**src/rtl/oled_pkg.sv**
```systemverilog
// Shared types and constants for the SSD1306 stream controller.
// Holds the FSM encodings, the init ROM and the window/invert opcodes.
package oled_pkg;

    typedef enum logic [2:0] {
        ST_POWER,
        ST_CMD_LOAD,
        ST_CMD_SHIFT,
        ST_IDLE,
        ST_DATA_LOAD,
        ST_DATA_SHIFT
    } state_t;

    typedef enum logic [1:0] {
        SRC_INIT,
        SRC_WIN,
        SRC_INV
    } cmd_src_t;

    typedef enum logic [1:0] {
        TX_IDLE,
        TX_SHIFT,
        TX_GAP
    } tx_state_t;

    localparam int INIT_LEN     = 23;
    localparam int INIT_MUX_IDX = 10;
    localparam int WIN_LEN      = 6;

    localparam logic [7:0] OP_COL_ADDR  = 8'h21;
    localparam logic [7:0] OP_PAGE_ADDR = 8'h22;
    localparam logic [7:0] OP_NORMAL    = 8'hA6;
    localparam logic [7:0] OP_INVERT    = 8'hA7;

    // Listed from the last byte (index 22) down to the first (index 0).
    localparam logic [INIT_LEN-1:0][7:0] INIT_ROM = {
        8'hAF, 8'hA4, 8'h14, 8'h8D, 8'h20, 8'hDB, 8'h22, 8'hD9,
        8'h80, 8'hD5, 8'h00, 8'hD3, 8'h3F, 8'hA8, 8'hA1, 8'h40,
        8'hC8, 8'h00, 8'h20, 8'hA6, 8'h7F, 8'h81, 8'hAE
    };

    function automatic logic [7:0] window_byte(
        input logic [4:0] idx,
        input int         width,
        input int         pages
    );
        logic [7:0] b;
        b = 8'h00;
        case (idx)
            5'd0:    b = OP_COL_ADDR;
            5'd2:    b = 8'(width - 1);
            5'd3:    b = OP_PAGE_ADDR;
            5'd5:    b = 8'(pages - 1);
            default: b = 8'h00;
        endcase
        return b;
    endfunction

endpackage

```
**src/rtl/spi_byte_tx.sv**
```systemverilog
// One SPI byte: LOAD, 8 MSB-first bits with a CLK_DIV half-period, then a GAP.
// mosi changes on the falling sck edge; done is high in the last GAP cycle.
module spi_byte_tx
    import oled_pkg::*;
#(
    parameter int CLK_DIV = 1
) (
    input  logic       clk,
    input  logic       rst,
    input  logic       start,
    input  logic [7:0] tx_byte,
    input  logic       tx_dc,
    output logic       done,
    output logic       sck,
    output logic       mosi,
    output logic       dc,
    output logic       cs
);

    localparam int DW = (CLK_DIV > 1) ? $clog2(CLK_DIV) : 1;
    localparam logic [DW-1:0] DIV_LAST = DW'(CLK_DIV - 1);

    tx_state_t  state;
    logic [DW-1:0] div;
    logic [2:0] bit_cnt;
    logic [6:0] shreg;

    assign done = (state == TX_GAP) && (div == DIV_LAST);

    always_ff @(posedge clk) begin
        if (rst) begin
            state   <= TX_IDLE;
            div     <= '0;
            bit_cnt <= '0;
            shreg   <= '0;
            sck     <= 1'b1;
            mosi    <= 1'b0;
            dc      <= 1'b0;
            cs      <= 1'b1;
        end else begin
            unique case (state)
                TX_IDLE: begin
                    if (start) begin
                        state   <= TX_SHIFT;
                        div     <= '0;
                        bit_cnt <= '0;
                        shreg   <= tx_byte[6:0];
                        mosi    <= tx_byte[7];
                        dc      <= tx_dc;
                        cs      <= 1'b0;
                        sck     <= 1'b0;
                    end
                end
                TX_SHIFT: begin
                    if (div == DIV_LAST) begin
                        div <= '0;
                        if (!sck) begin
                            sck <= 1'b1;
                        end else if (bit_cnt == 3'd7) begin
                            state <= TX_GAP;
                            cs    <= 1'b1;
                        end else begin
                            bit_cnt <= bit_cnt + 3'd1;
                            sck     <= 1'b0;
                            mosi    <= shreg[6];
                            shreg   <= {shreg[5:0], 1'b0};
                        end
                    end else begin
                        div <= div + DW'(1);
                    end
                end
                TX_GAP: begin
                    if (div == DIV_LAST) begin
                        div   <= '0;
                        state <= TX_IDLE;
                    end else begin
                        div <= div + DW'(1);
                    end
                end
                default: state <= TX_IDLE;
            endcase
        end
    end

endmodule

```
**src/rtl/ssd1306_stream_ctrl.sv**
```systemverilog
// SSD1306 SPI controller: power-up reset, init ROM, then streamed frames.
// Optional OLED_INVERT_EN adds an invert input that sends A6/A7 from IDLE.
module ssd1306_stream_ctrl
    import oled_pkg::*;
#(
    parameter int CLK_DIV     = 1,
    parameter int RESET_DELAY = 100000000,
    parameter int WIDTH       = 128,
    parameter int PAGES       = 8,
    localparam int NBYTES     = WIDTH * PAGES,
    localparam int IW         = (NBYTES > 1) ? $clog2(NBYTES) : 1
) (
    input  logic          clk,
    input  logic          rst,
`ifdef OLED_INVERT_EN
    input  logic          invert,
`endif
    input  logic          frame_start,
    input  logic [7:0]    data,
    input  logic          data_valid,
    output logic          data_ready,
    output logic [IW-1:0] byte_index,
    output logic          init_done,
    output logic          busy,
    output logic          frame_done,
    output logic          oled_sck,
    output logic          oled_mosi,
    output logic          oled_reset,
    output logic          oled_dc,
    output logic          oled_cs
);

    localparam int RW = $clog2(RESET_DELAY + 1);
    localparam logic [RW-1:0] PWR_LAST = RW'(RESET_DELAY - 1);

    state_t   state;
    cmd_src_t cmd_src;
    logic [4:0]    cmd_idx;
    logic [4:0]    last_idx;
    logic [RW-1:0] pwr_cnt;
    logic [1:0]    pwr_phase;
    logic [7:0]    cmd_byte;
    logic [IW-1:0] idx_next;
    logic          tx_start;
    logic [7:0]    tx_byte;
    logic          tx_dc;
    logic          tx_done;
    logic          inv_now;

`ifdef OLED_INVERT_EN
    logic inv_state;
    assign inv_now = inv_state;
`else
    assign inv_now = 1'b0;
`endif

    always_comb begin
        cmd_byte = 8'h00;
        last_idx = 5'(INIT_LEN - 1);
        unique case (cmd_src)
            SRC_INIT: begin
                // The multiplex ratio follows the configured page count.
                if (cmd_idx == 5'(INIT_MUX_IDX))
                    cmd_byte = 8'(8 * PAGES - 1);
                else
                    cmd_byte = INIT_ROM[cmd_idx];
                last_idx = 5'(INIT_LEN - 1);
            end
            SRC_WIN: begin
                cmd_byte = window_byte(cmd_idx, WIDTH, PAGES);
                last_idx = 5'(WIN_LEN - 1);
            end
            SRC_INV: begin
                cmd_byte = inv_now ? OP_INVERT : OP_NORMAL;
                last_idx = 5'd0;
            end
            default: begin
                cmd_byte = 8'h00;
                last_idx = 5'd0;
            end
        endcase
    end

    assign idx_next = (byte_index == IW'(NBYTES - 1)) ? '0
                    : byte_index + IW'(1);

    assign tx_start = (state == ST_CMD_LOAD)
                   || (state == ST_DATA_LOAD && data_valid);
    assign tx_byte  = (state == ST_DATA_LOAD) ? data : cmd_byte;
    assign tx_dc    = (state == ST_DATA_LOAD);

    spi_byte_tx #(
        .CLK_DIV (CLK_DIV)
    ) u_tx (
        .clk     (clk),
        .rst     (rst),
        .start   (tx_start),
        .tx_byte (tx_byte),
        .tx_dc   (tx_dc),
        .done    (tx_done),
        .sck     (oled_sck),
        .mosi    (oled_mosi),
        .dc      (oled_dc),
        .cs      (oled_cs)
    );

    always_ff @(posedge clk) begin
        if (rst) begin
            state      <= ST_POWER;
            cmd_src    <= SRC_INIT;
            cmd_idx    <= '0;
            pwr_cnt    <= '0;
            pwr_phase  <= '0;
            oled_reset <= 1'b1;
            data_ready <= 1'b0;
            byte_index <= '0;
            init_done  <= 1'b0;
            frame_done <= 1'b0;
            busy       <= 1'b1;
`ifdef OLED_INVERT_EN
            inv_state  <= 1'b0;
`endif
        end else begin
            frame_done <= 1'b0;
            unique case (state)
                ST_POWER: begin
                    // Three equal phases: high, low, high.
                    if (pwr_cnt == PWR_LAST) begin
                        pwr_cnt    <= '0;
                        pwr_phase  <= pwr_phase + 2'd1;
                        oled_reset <= (pwr_phase != 2'd0);
                        if (pwr_phase == 2'd2)
                            state <= ST_CMD_LOAD;
                    end else begin
                        pwr_cnt <= pwr_cnt + RW'(1);
                    end
                end
                ST_CMD_LOAD: state <= ST_CMD_SHIFT;
                ST_CMD_SHIFT: begin
                    if (tx_done) begin
                        if (cmd_idx == last_idx) begin
                            cmd_idx <= '0;
                            if (cmd_src == SRC_WIN) begin
                                state      <= ST_DATA_LOAD;
                                data_ready <= 1'b1;
                            end else begin
                                state <= ST_IDLE;
                                busy  <= 1'b0;
                                if (cmd_src == SRC_INIT)
                                    init_done <= 1'b1;
                            end
                        end else begin
                            cmd_idx <= cmd_idx + 5'd1;
                            state   <= ST_CMD_LOAD;
                        end
                    end
                end
                ST_IDLE: begin
`ifdef OLED_INVERT_EN
                    if (invert != inv_state) begin
                        inv_state <= invert;
                        cmd_src   <= SRC_INV;
                        cmd_idx   <= '0;
                        state     <= ST_CMD_LOAD;
                        busy      <= 1'b1;
                    end else
`endif
                    if (frame_start) begin
                        cmd_src <= SRC_WIN;
                        cmd_idx <= '0;
                        state   <= ST_CMD_LOAD;
                        busy    <= 1'b1;
                    end
                end
                ST_DATA_LOAD: begin
                    if (data_valid) begin
                        data_ready <= 1'b0;
                        byte_index <= idx_next;
                        state      <= ST_DATA_SHIFT;
                    end
                end
                ST_DATA_SHIFT: begin
                    if (tx_done) begin
                        // byte_index has wrapped only after the last byte.
                        if (byte_index == '0) begin
                            state      <= ST_IDLE;
                            busy       <= 1'b0;
                            frame_done <= 1'b1;
                        end else begin
                            state      <= ST_DATA_LOAD;
                            data_ready <= 1'b1;
                        end
                    end
                end
                default: state <= ST_POWER;
            endcase
        end
    end

endmodule

```
**config.mk**
```make
export PLATFORM = ihp-sg13g2
export DESIGN_NAME = ssd1306_stream_ctrl
export DESIGN_NICKNAME = d
export VERILOG_FILES = /design/src/rtl/oled_pkg.sv /design/src/rtl/spi_byte_tx.sv /design/src/rtl/ssd1306_stream_ctrl.sv
export SDC_FILE = /design/constraint.sdc
export NUM_CORES = 1
export LEC_CHECK = 0
export ABC_AREA = 1
export BUFFER_PORTS_ARGS = -buffer_cell sg13g2_buf_2
export CAP_MARGIN = 20
export CORE_MARGIN = 22
export CORE_UTILIZATION = 50
export DETAILED_ROUTE_END_ITERATION = 8
export PLACE_DENSITY = 0.75
export REMOVE_ABC_BUFFERS = 1
export SYNTH_ARGS = -nofsm -noshare
export SYNTH_HDL_FRONTEND = slang
export SYNTH_SLANG_ARGS = --single-unit
```
**constraint.sdc**
```tcl
create_clock -name clk -period 1.4 [get_ports clk]
set_input_delay 0.21 -clock clk [delete_from_list [all_inputs] [get_ports clk]]
set_output_delay 0.21 -clock clk [all_outputs]
set_load 0.005 [all_outputs]
```
==> metrics, run 1 <==
Root Driver buf_4; fraction of the yosys area taken by sequential cells 48.4%; first-pass GRT wire length 22.9 mm; Multi-input gate area 3590 um^2; max_slew headroom between 90% and 100%; max-fanout violation count 1; Worst Hold Endpoint cmd_idx[3]; Static Leakage 375 nW; Cell Area, Synth 7790 um^2; FF-to-FF Start state[2]; final WL 14.6 mm; hpwl dp between 10 and 15 mm; CTS Hold Bufs 0; Residual DRC 0; maximum vdd drop 18.3 mV; Boundary Pins 31; critical-path cell list buf_2, buf_8, nor3_2, nand2_2, nand3_1, buf_8, inv_8, nand3_1, a21oi_2, inv_1, a21oi_1, a21oi_1, nand2_1, nand2_1; TritonCTS buffer count 17; grt total ovfl 0; post-synth cell types 33; crit path launch type flop; Yosys reg bits 77; period utilization 105%; PwrDens 544 nW/um^2; failing checks fanout limit, setup timing; Critical Path RT 1.62 ns; share of cells above drive strength 1 18.4%; Clk Latency, worst-skew pair 0.33 ns; # Taps 0; Row Count 32; reg-to-reg slack, setup -0.07 ns; Metal4 WL post-DR roughly 1.1 mm; CP max stage cell dfrbpq_2; pre-CTS setup slack -0.0721 ns; vias in the first global route 3964; Die ar. 28500 um^2; post-route ant nets 0; Post-Syn Instances between 500 and 600; Die Y approximately 170 um; clk sink count 77; Hold Startpoint rst; Tmin final about 1.5 ns; # port buffers 30; via density per instance 5.65; Critical Path End Type flop; synth top area cells dfrbpq_1, nand2_1, a21oi_1, nor2_1, inv_1; post-route cell area slightly below 10000 um^2; wl on Metal2 8.34 mm; ys flop type dfrbpq_1; Final Hold Viols 0; routed len/inst just under 20 um; Synth area leader dfrbpq_1; status finished, violations left; H-Tree Depth 4; RSZ-0062 raised after global routing true; Buf/Inv on CP 5; Die W 169 um; DRT Pass-1 Iters 4; # setup viols final 13; delay-heaviest family, CP buffers and inverters; # fillers 777; Syn. warnings 1; fmax 678 MHz; FF+latch area 3780 um^2; DRT iter0 DRCs roughly 270; Metal3 routed WL 5.23 mm; Reg2Reg Depth 14; register clock-pin slew on the reported worst setup and hold paths roughly 0.03 ns; post-synth top area share 48.4%; Max Clock Skew between 0.003 and 0.004 ns; via count 4235; Longest Clk Path Bufs 2; initial antenna violation count 0; leading cell types in the layout, fill and taps excluded tiehi, buf_1, nand2_1, dfrbpq_1, inv_1; global placement routability congestion approximately 0.48; # diodes 0; fin. max-slew vios 0; critical path fanouts, max 6; Post-DP Area 8870 um^2; max incr delay on CP 0.21 ns; Avg Cell Area, Syn 14.3 um^2; gr usage total 6.85%; max cap viols 0; largest net degree at the start of global routing 17; PnR worst setup slack -0.0750 ns; Worst Path Class, Setup reg2reg; CORE AREA 15000 um^2; Worst Tran Pin Value 0.208 ns; TritonCTS clock tree built; Hold WC Path Type in2reg; CP arrival 1.69 ns; Area Overhead vs Synth 25.5%; Final #Nets around 760; Starting Density ~52%; hold path cells 2
## synth_stat cells, types with 4 or more instances
library cell / count
nand2_1: 85
dfrbpq_1: 77
inv_1: 64
a21oi_1: 51
nor2_1: 51
o21ai_1: 38
nand3_1: 37
nor3_1: 33
nand2_2: 14
nand2b_1: 10
buf_1: 9
nand4_1: 9
nor2b_1: 8
nor3_2: 8
nor2b_2: 6
nor4_1: 6
xnor2_1: 5
a21o_1: 4
and3_1: 4
## metrics by stage
step,hold slack (ns),power (mW),setup TNS (ns),utilization (%),std cells
floorplan,0.263,3.63,-0.0748,-,607
global placement,0.276,3.83,-0.0208,59.0,690
detailed placement,0.281,3.85,-0.340,59.0,690
CTS,0.0610,5.30,0,62.5,726
global route,0.0681,5.53,-2.37,65.0,750
finish,0.0835,5.33,-0.505,65.0,750
## area by class of cell
class                           count  share of cell area, %
Clock buffer                       17                   4.01
Clock inverter                      3                  0.167
Inverter                           68                   4.17
Multi-Input combinational cell    385                   36.7
Sequential cell                    77                   38.6
Tie cell                           77                   5.71
Timing Repair Buffer              123                   10.6
## power by group
group / internal (mW) / switching, mW
combinational: 0.259 / 0.389
sequential: 3.17 / 0.0648
clock: 0.867 / 0.571
## worst max-delay path by stage
stage | startpoint | to | depth (start not counted)
finish | state[2] | flop | 14
global route | state[2] | flop | 14
floorplan | state[1] | flop | 9
global placement | state[1] | flop | 11
CTS | cmd_idx[1] | flop | 12
detailed placement | state[1] | flop | 11
## cells by family after synthesis
group,after synthesis,synth area share [%]
buffers and inverters,81,6.78
AND/OR/NAND/NOR,282,31.8
XOR/XNOR,6,1.12
AO/OA/AOI/OAI,97,11.8
other,1,0.0932
flip-flops,77,48.4
## per-layer routing
layer	GRT usage (%)	vias up	part of all wire [%]
Metal5	0	-	0.068
Metal2	19.2	1851	57
Metal4	0.415	2	7.3
Metal3	9.06	188	36
Metal1	-	2194	-
## what timing repair did
action	in CTS	in global routing
gates resized for setup	6	49
pin swaps	3	29
setup endpoints to repair	9	31
setup buffers	16	25
hold endpoints to repair	0	0
## worst register-to-register path, stage by stage, from the launching register on
cell and delay (ns):
dfrbpq_2 0.21, buf_2 0.10, buf_8 0.07, nor3_2 0.04, nand2_2 0.04, nand3_1 0.13
buf_8 0.13, inv_8 0.04, nand3_1 0.08, a21oi_2 0.14, inv_1 0.13, a21oi_1 0.10
a21oi_1 0.07, nand2_1 0.04, nand2_1 0.05
Note: power is estimated with default switching activity, not from simulation.
==> run 2: changes to the inputs <==
--- a/config.mk
+++ b/config.mk
@@ -13,6 +13,8 @@
 export DETAILED_ROUTE_END_ITERATION = 8
 export PLACE_DENSITY = 0.75
 export REMOVE_ABC_BUFFERS = 1
+export SETUP_SLACK_MARGIN = 0.05
 export SYNTH_ARGS = -nofsm -noshare
 export SYNTH_HDL_FRONTEND = slang
 export SYNTH_SLANG_ARGS = --single-unit
+export TNS_END_PERCENT = 50
==> run 2 against run 1 <==
The run still ends with fanout limit, setup timing unresolved. Fmax decreased by 1.5%. Hold slack improved by 0.027 ns. Clock power about the same. Clock skew increased by 0.00057 ns. Core utilization increased by 1.6 points. Global-route usage increased by 0.31 points. Total power increased by 0.57%. Sequential power about the same. Wire length increased by 5.4%. Die area unchanged. Critical path depth unchanged. Largest cell class unchanged.
==> metrics, run 2 (same netlist as run 1, synthesis figures left out) <==
status finished, violations left; failing checks fanout limit, setup timing; CTS Hold Bufs 0; GRT busiest layer Metal2; # port buffers 30; Die Y 169 um; Boundary Pins 31; gr usage total 7.16%; Residual DRC 0; fmax 668 MHz; max cap viols 0; Static Leakage 367 nW; first-pass GRT wire length 23.9 mm; Setup TNS -0.581 ns; final WL 15.4 mm; Worst Path Class, Setup reg2reg; Final Hold Viols 0; hpwl dp 10.9 mm; TritonCTS clock tree built; largest net degree at the start of global routing 17; leading cell types in the layout, fill and taps excluded buf_1, tiehi, dfrbpq_1, nand2_1, inv_1; Worst Tran Pin Value 0.205 ns; Root Driver buf_4; H-Tree Depth 4; period utilization 107%; Area Overhead vs Synth 28.6%; commonest non-fill, non-tap cell in the layout buf_1; clk sink count 77; register clock-pin slew on the reported worst setup and hold paths 0.03 ns; global placement routability congestion 0.476; Starting Density 51.8%; routed len/inst around 20 um; max-fanout violation count 1; via count 4323; initial antenna violation count 0; # setup viols final 9; critical path fanouts, max 6; Metal2 usage 20.3%; Metal4 GRT Util 0.638%; Metal3 GRT Util 9.17%; reg-to-reg slack, setup -0.1 ns; vias in the first global route 4069; Hold WC Path Type in2reg; Final #Nets 786; RSZ-0062 raised after global routing true; # Taps 0; Die W ~170 um; dpl cells 690; # diodes 0; Clk Latency, worst-skew pair 0.33 ns; DRT iter0 DRCs 249; CP arrival roughly 1.7 ns; max_slew headroom 91.8%; PwrDens 534 nW/um^2; Max Clock Skew 0.00425 ns; TritonCTS buffer count 17; crit path launch type flop; post-layout util 66.6%; Critical Path RT 1.62 ns; # fillers 755; fin. max-slew vios 0; Final Non-Filler Cells 775; grt total ovfl 0; post-route ant nets 0; PnR worst setup slack -0.0980 ns; CORE AREA 15000 um^2; Longest Clk Path Bufs 2; via density per instance between 5 and 6; Tmin final 1.50 ns; share of cells above drive strength 1 19.9%; Die ar. 28500 um^2; maximum vdd drop 18.4 mV; Critical Path End Type flop; Row Count 32; FF+latch area roughly 3800 um^2; DRT Pass-1 Iters 5; Multi-input gate area approximately 3600 um^2
-- run 2: path summary, 6_finish.rpt --
path / start / end / cells after the start
max: state[2] / flop / 14
min: rst / cmd_idx[3] / 2
max reg2reg: state[2] / flop / 14
min reg2reg: u_tx.bit_cnt[2] / u_tx.bit_cnt[2] / 2
-- run 2: critical path: stages (launching register included) --
cell and delay (ns):
dfrbpq_2 0.21, buf_1 0.09, nor3_2 0.05, buf_1 0.08, nand2_2 0.04, nand3_1 0.11
buf_8 0.12, inv_8 0.04, nand3_1 0.08, a21oi_2 0.18, buf_1 0.12, nand2_2 0.07
xnor2_1 0.11, nand2_1 0.05, nand2_1 0.04
-- run 2: report_power, final --
| group | switching [mW] | internal (mW) | total, mW |
|---|---|---|---|
| registers | 0.0651 | 3.17 | 3.24 |
| clock network | 0.571 | 0.867 | 1.44 |
| logic | 0.409 | 0.269 | 0.678 |
| total | 1.04 | 4.31 | 5.36 |
-- run 2: metrics by stage --
stage          setup slack (ns)  hold slack [ns]  total power [mW]  cell area [um^2]
2_1_floorplan           -0.0313            0.263              3.63              8200
3_3_place_gp            -0.0141            0.276              3.83              8870
3_5_place_dp            -0.0721            0.281              3.85              8870
4_1_cts                  0.0288           0.0610              5.35              9700
5_1_grt                  -0.180           0.0829              5.56             10000
6_report                -0.0980            0.110              5.36             10000
-- run 2: what timing repair did --
item,CTS,global route
setup endpoints to repair,22,38
pin swaps,11,34
resized for setup,19,52
setup buffers,49,31
-- run 2: cell type report --
type / count / area share [%]
timing repair buffer: 148 / 12.2
clock buffer: 17 / 3.91
clock inverter: 3 / 0.163
multi-input combinational: 385 / 36.3
tie: 77 / 5.58
inverter: 68 / 4.07
sequential: 77 / 37.7
-- run 2: metal layers --
metal | wire [um] | vias to the layer above | part of all wire, %
Metal1 | - | 2248 | -
Metal2 | 8870 | 1885 | 57
Metal3 | 5420 | 186 | 35
Metal4 | 1140 | 4 | 7.4
Metal5 | 6 | - | 0.039
==> run 3: changes to the inputs <==
--- a/config.mk
+++ b/config.mk
@@ -12,9 +12,11 @@
 export CORE_UTILIZATION = 50
 export DETAILED_ROUTE_END_ITERATION = 8
 export PLACE_DENSITY = 0.75
+export RECOVER_POWER = 25
 export REMOVE_ABC_BUFFERS = 1
 export SETUP_SLACK_MARGIN = 0.05
 export SYNTH_ARGS = -nofsm -noshare
 export SYNTH_HDL_FRONTEND = slang
+export SYNTH_HIERARCHICAL = 1
 export SYNTH_SLANG_ARGS = --single-unit
 export TNS_END_PERCENT = 50
==> run 3 against run 2 <==
The run still ends with fanout limit, setup timing unresolved. Hold slack got worse by 0.022 ns. Critical path type unchanged. Final area increased by 4.2%. First-iteration DRC count increased by 1.6%. Critical path depth decreased by 4. Flip-flop and latch count unchanged. Synthesized cell count increased by 10%. Clock skew increased by 0.00067 ns. Register-to-register slack improved by 0.05 ns.
==> metrics, run 3 <==
Critical Path RT 1.62 ns; Area Overhead vs Synth 28.5%; Hold WC Path Type in2reg; PwrDens 562 nW/um^2; period utilization 103%; global placement routability congestion 0.500; max-fanout violation count 1; maximum vdd drop 7.46 mV; crit path launch type flop; share of cells above drive strength 1 22.8%; Tmin final approximately 1.4 ns; Clk Latency, worst-skew pair roughly 0.34 ns; Syn. warnings 4; post-layout util roughly two thirds; CORE AREA about 16000 um^2; Final #Nets 830; register clock-pin slew on the reported worst setup and hold paths roughly 0.03 ns; fmax 691 MHz; Yosys reg bits 77; routed len/inst 19.5 um; internal power between 4 and 5 mW; PnR worst setup slack -0.0482 ns; final WL 16.0 mm; # port buffers 30; Worst Path Class, Setup reg2reg; hold path cells 3; failing checks fanout limit, setup timing; DRT Pass-1 Iters 4; grt total ovfl 0; # diodes 0; post-route ant nets 0; Seq pwr share between 50% and 60%; Starting Density around 51%; Root Driver buf_4; fin. max-slew vios 0; DRT iter0 DRCs 253; top cell types by occurrence after synthesis nand2_1, nor2_1, dfrbpq_1; NetSw about 1.3 mW; max cap viols 0; clk sink count 77; Avg Cell Area, Syn about 14 um^2; Max Clock Skew 0.00491 ns; critical path fanouts, max 4; Sw Share between 20% and 30%; combinational share of power 18.0%; # Taps 0; status finished, violations left; # setup viols final 6; commonest non-fill, non-tap cell in the layout buf_1; largest net degree at the start of global routing 17; CP max stage cell dfrbpq_2; # fillers 828; ys flop type dfrbpq_1; TritonCTS buffer count 17; Reg2Reg Depth 10; Row Count 33; post-synth top area share 46.4%; gr usage total 7.14%; H-Tree Depth 4; Final Hold Viols 0; via count approximately 4500; Boundary Pins 31; CTS Hold Bufs 0; Clk pwr share 24.8%; max_slew headroom 90.1%; Die ar. 29400 um^2; post-synth cell types 33; initial antenna violation count 0; RSZ-0062 raised after global routing true; critical-path cell list nor2_2, nand2_2, buf_1, nor3_2, nand4_1, nor3_2, nand3_1, buf_1, nand2_1, nor2_1; synth top area cells dfrbpq_1, nand2_1, nor2_1, nor3_1, nand3_1; hpwl dp about 11 mm; Critical Path End Type flop; vias in the first global route approximately 4400; first-pass GRT wire length ~25 mm; Post-Syn Instances 600; Longest Clk Path Bufs 2; Die Y approximately 170 um; pre-CTS setup slack -0.0525 ns; Synth area leader dfrbpq_1; fraction of the yosys area taken by sequential cells a little under half; Cell Area, Synth just over 8000 um^2; leading cell types in the layout, fill and taps excluded buf_1, tiehi, inv_1, nor2_1, dfrbpq_1; Static Leakage 391 nW; TritonCTS clock tree built; Die W around 170 um; count leader, synth nand2_1; Residual DRC 0; Worst Tran Pin Value 0.249 ns; max incr delay on CP ~0.21 ns; via density per instance 5.47; CP arrival between 1.5 and 2 ns
[run 3: changes by cell type after synthesis, moves of 11 or more]
cell / previous run / this run
nor2_1: 51 / 81
nand3_1: 37 / 48
a21oi_1: 51 / 32
nor3_1: 33 / 51
nor2b_1: 8 / 23
inv_1: 64 / 76
o21ai_1: 38 / 26
[run 3: logic make-up (layout without fill, tap and decap cells)]
family,Yosys count,after routing,synth area share [%]
buf+inv,97,241,7.73
other cells,2,77,0.179
simple gates,353,353,37.1
compound gates,67,67,7.86
xor+xnor,4,4,0.715
flops,77,77,46.4
[run 3: final timing paths]
check              startpoint     endpoint  slack [ns]
setup / recovery     state[1]  pwr_cnt[25]       -0.05
hold / removal    frame_start   cmd_src[0]        0.09
setup reg to reg     state[1]  pwr_cnt[25]       -0.05
hold reg to reg    data_ready   data_ready        0.30
[run 3: what timing repair did]
item / 4_1_cts / 5_1_grt
setup buffers: 16 / 39
endpoints found under the setup margin: 23 / 43
resized for setup: 23 / 88
pin swaps: 11 / 50
[run 3: power by group through the flow]
stage               Combinational [mW]  Sequential [mW]  Clock (mW)
global placement                 0.909             3.37           0
CTS                              0.945             3.36        1.48
floorplan                        0.661             3.36           0
detailed placement               0.925             3.38           0
global route                      1.18             3.37        1.56
finish                            1.05             3.35        1.46
[run 3: cell type report]
class / instances / area, um^2 / area share, %
Sequential cell: 77 / 3790 / 36.3
Inverter: 82 / 508 / 4.87
Multi-Input combinational cell: 424 / 4000 / 38.3
Tie cell: 77 / 559 / 5.35
Timing Repair Buffer: 139 / 1170 / 11.2
Clock buffer: 17 / 392 / 3.75
Clock inverter: 3 / 16.3 / 0.156
[run 3: metal layers]
| layer | part of all wire (%) | wire (um) | GRT usage, % |
|---|---|---|---|
| Metal2 | 55 | 8820 | 18.3 |
| Metal3 | 41 | 6480 | 10.9 |
| Metal4 | 4.3 | 687 | 0.254 |
| Metal5 | 0 | 0 | 0 |
[run 3: critical path: cells and delay by family, from the launching register on]
kind	cells	cell delay (ns)
flip-flops	1	0.21
buffers and inverters	2	0.19
AND/OR/NAND/NOR	8	0.93
[run 3: per-stage QoR]
stage                     power (mW)  hold WS [ns]  cell area (um^2)  cells  TNS (ns)
after floorplan                 4.02         0.263              8510    660    -0.242
after global placement          4.28         0.286              9210    747  -0.00306
after detailed placement        4.31         0.289              9210    747    -0.198
after CTS                       5.79        0.0705              9840    783         0
after global routing            6.12        0.0763             10400    819     -1.50
final                           5.86        0.0885             10400    819    -0.127
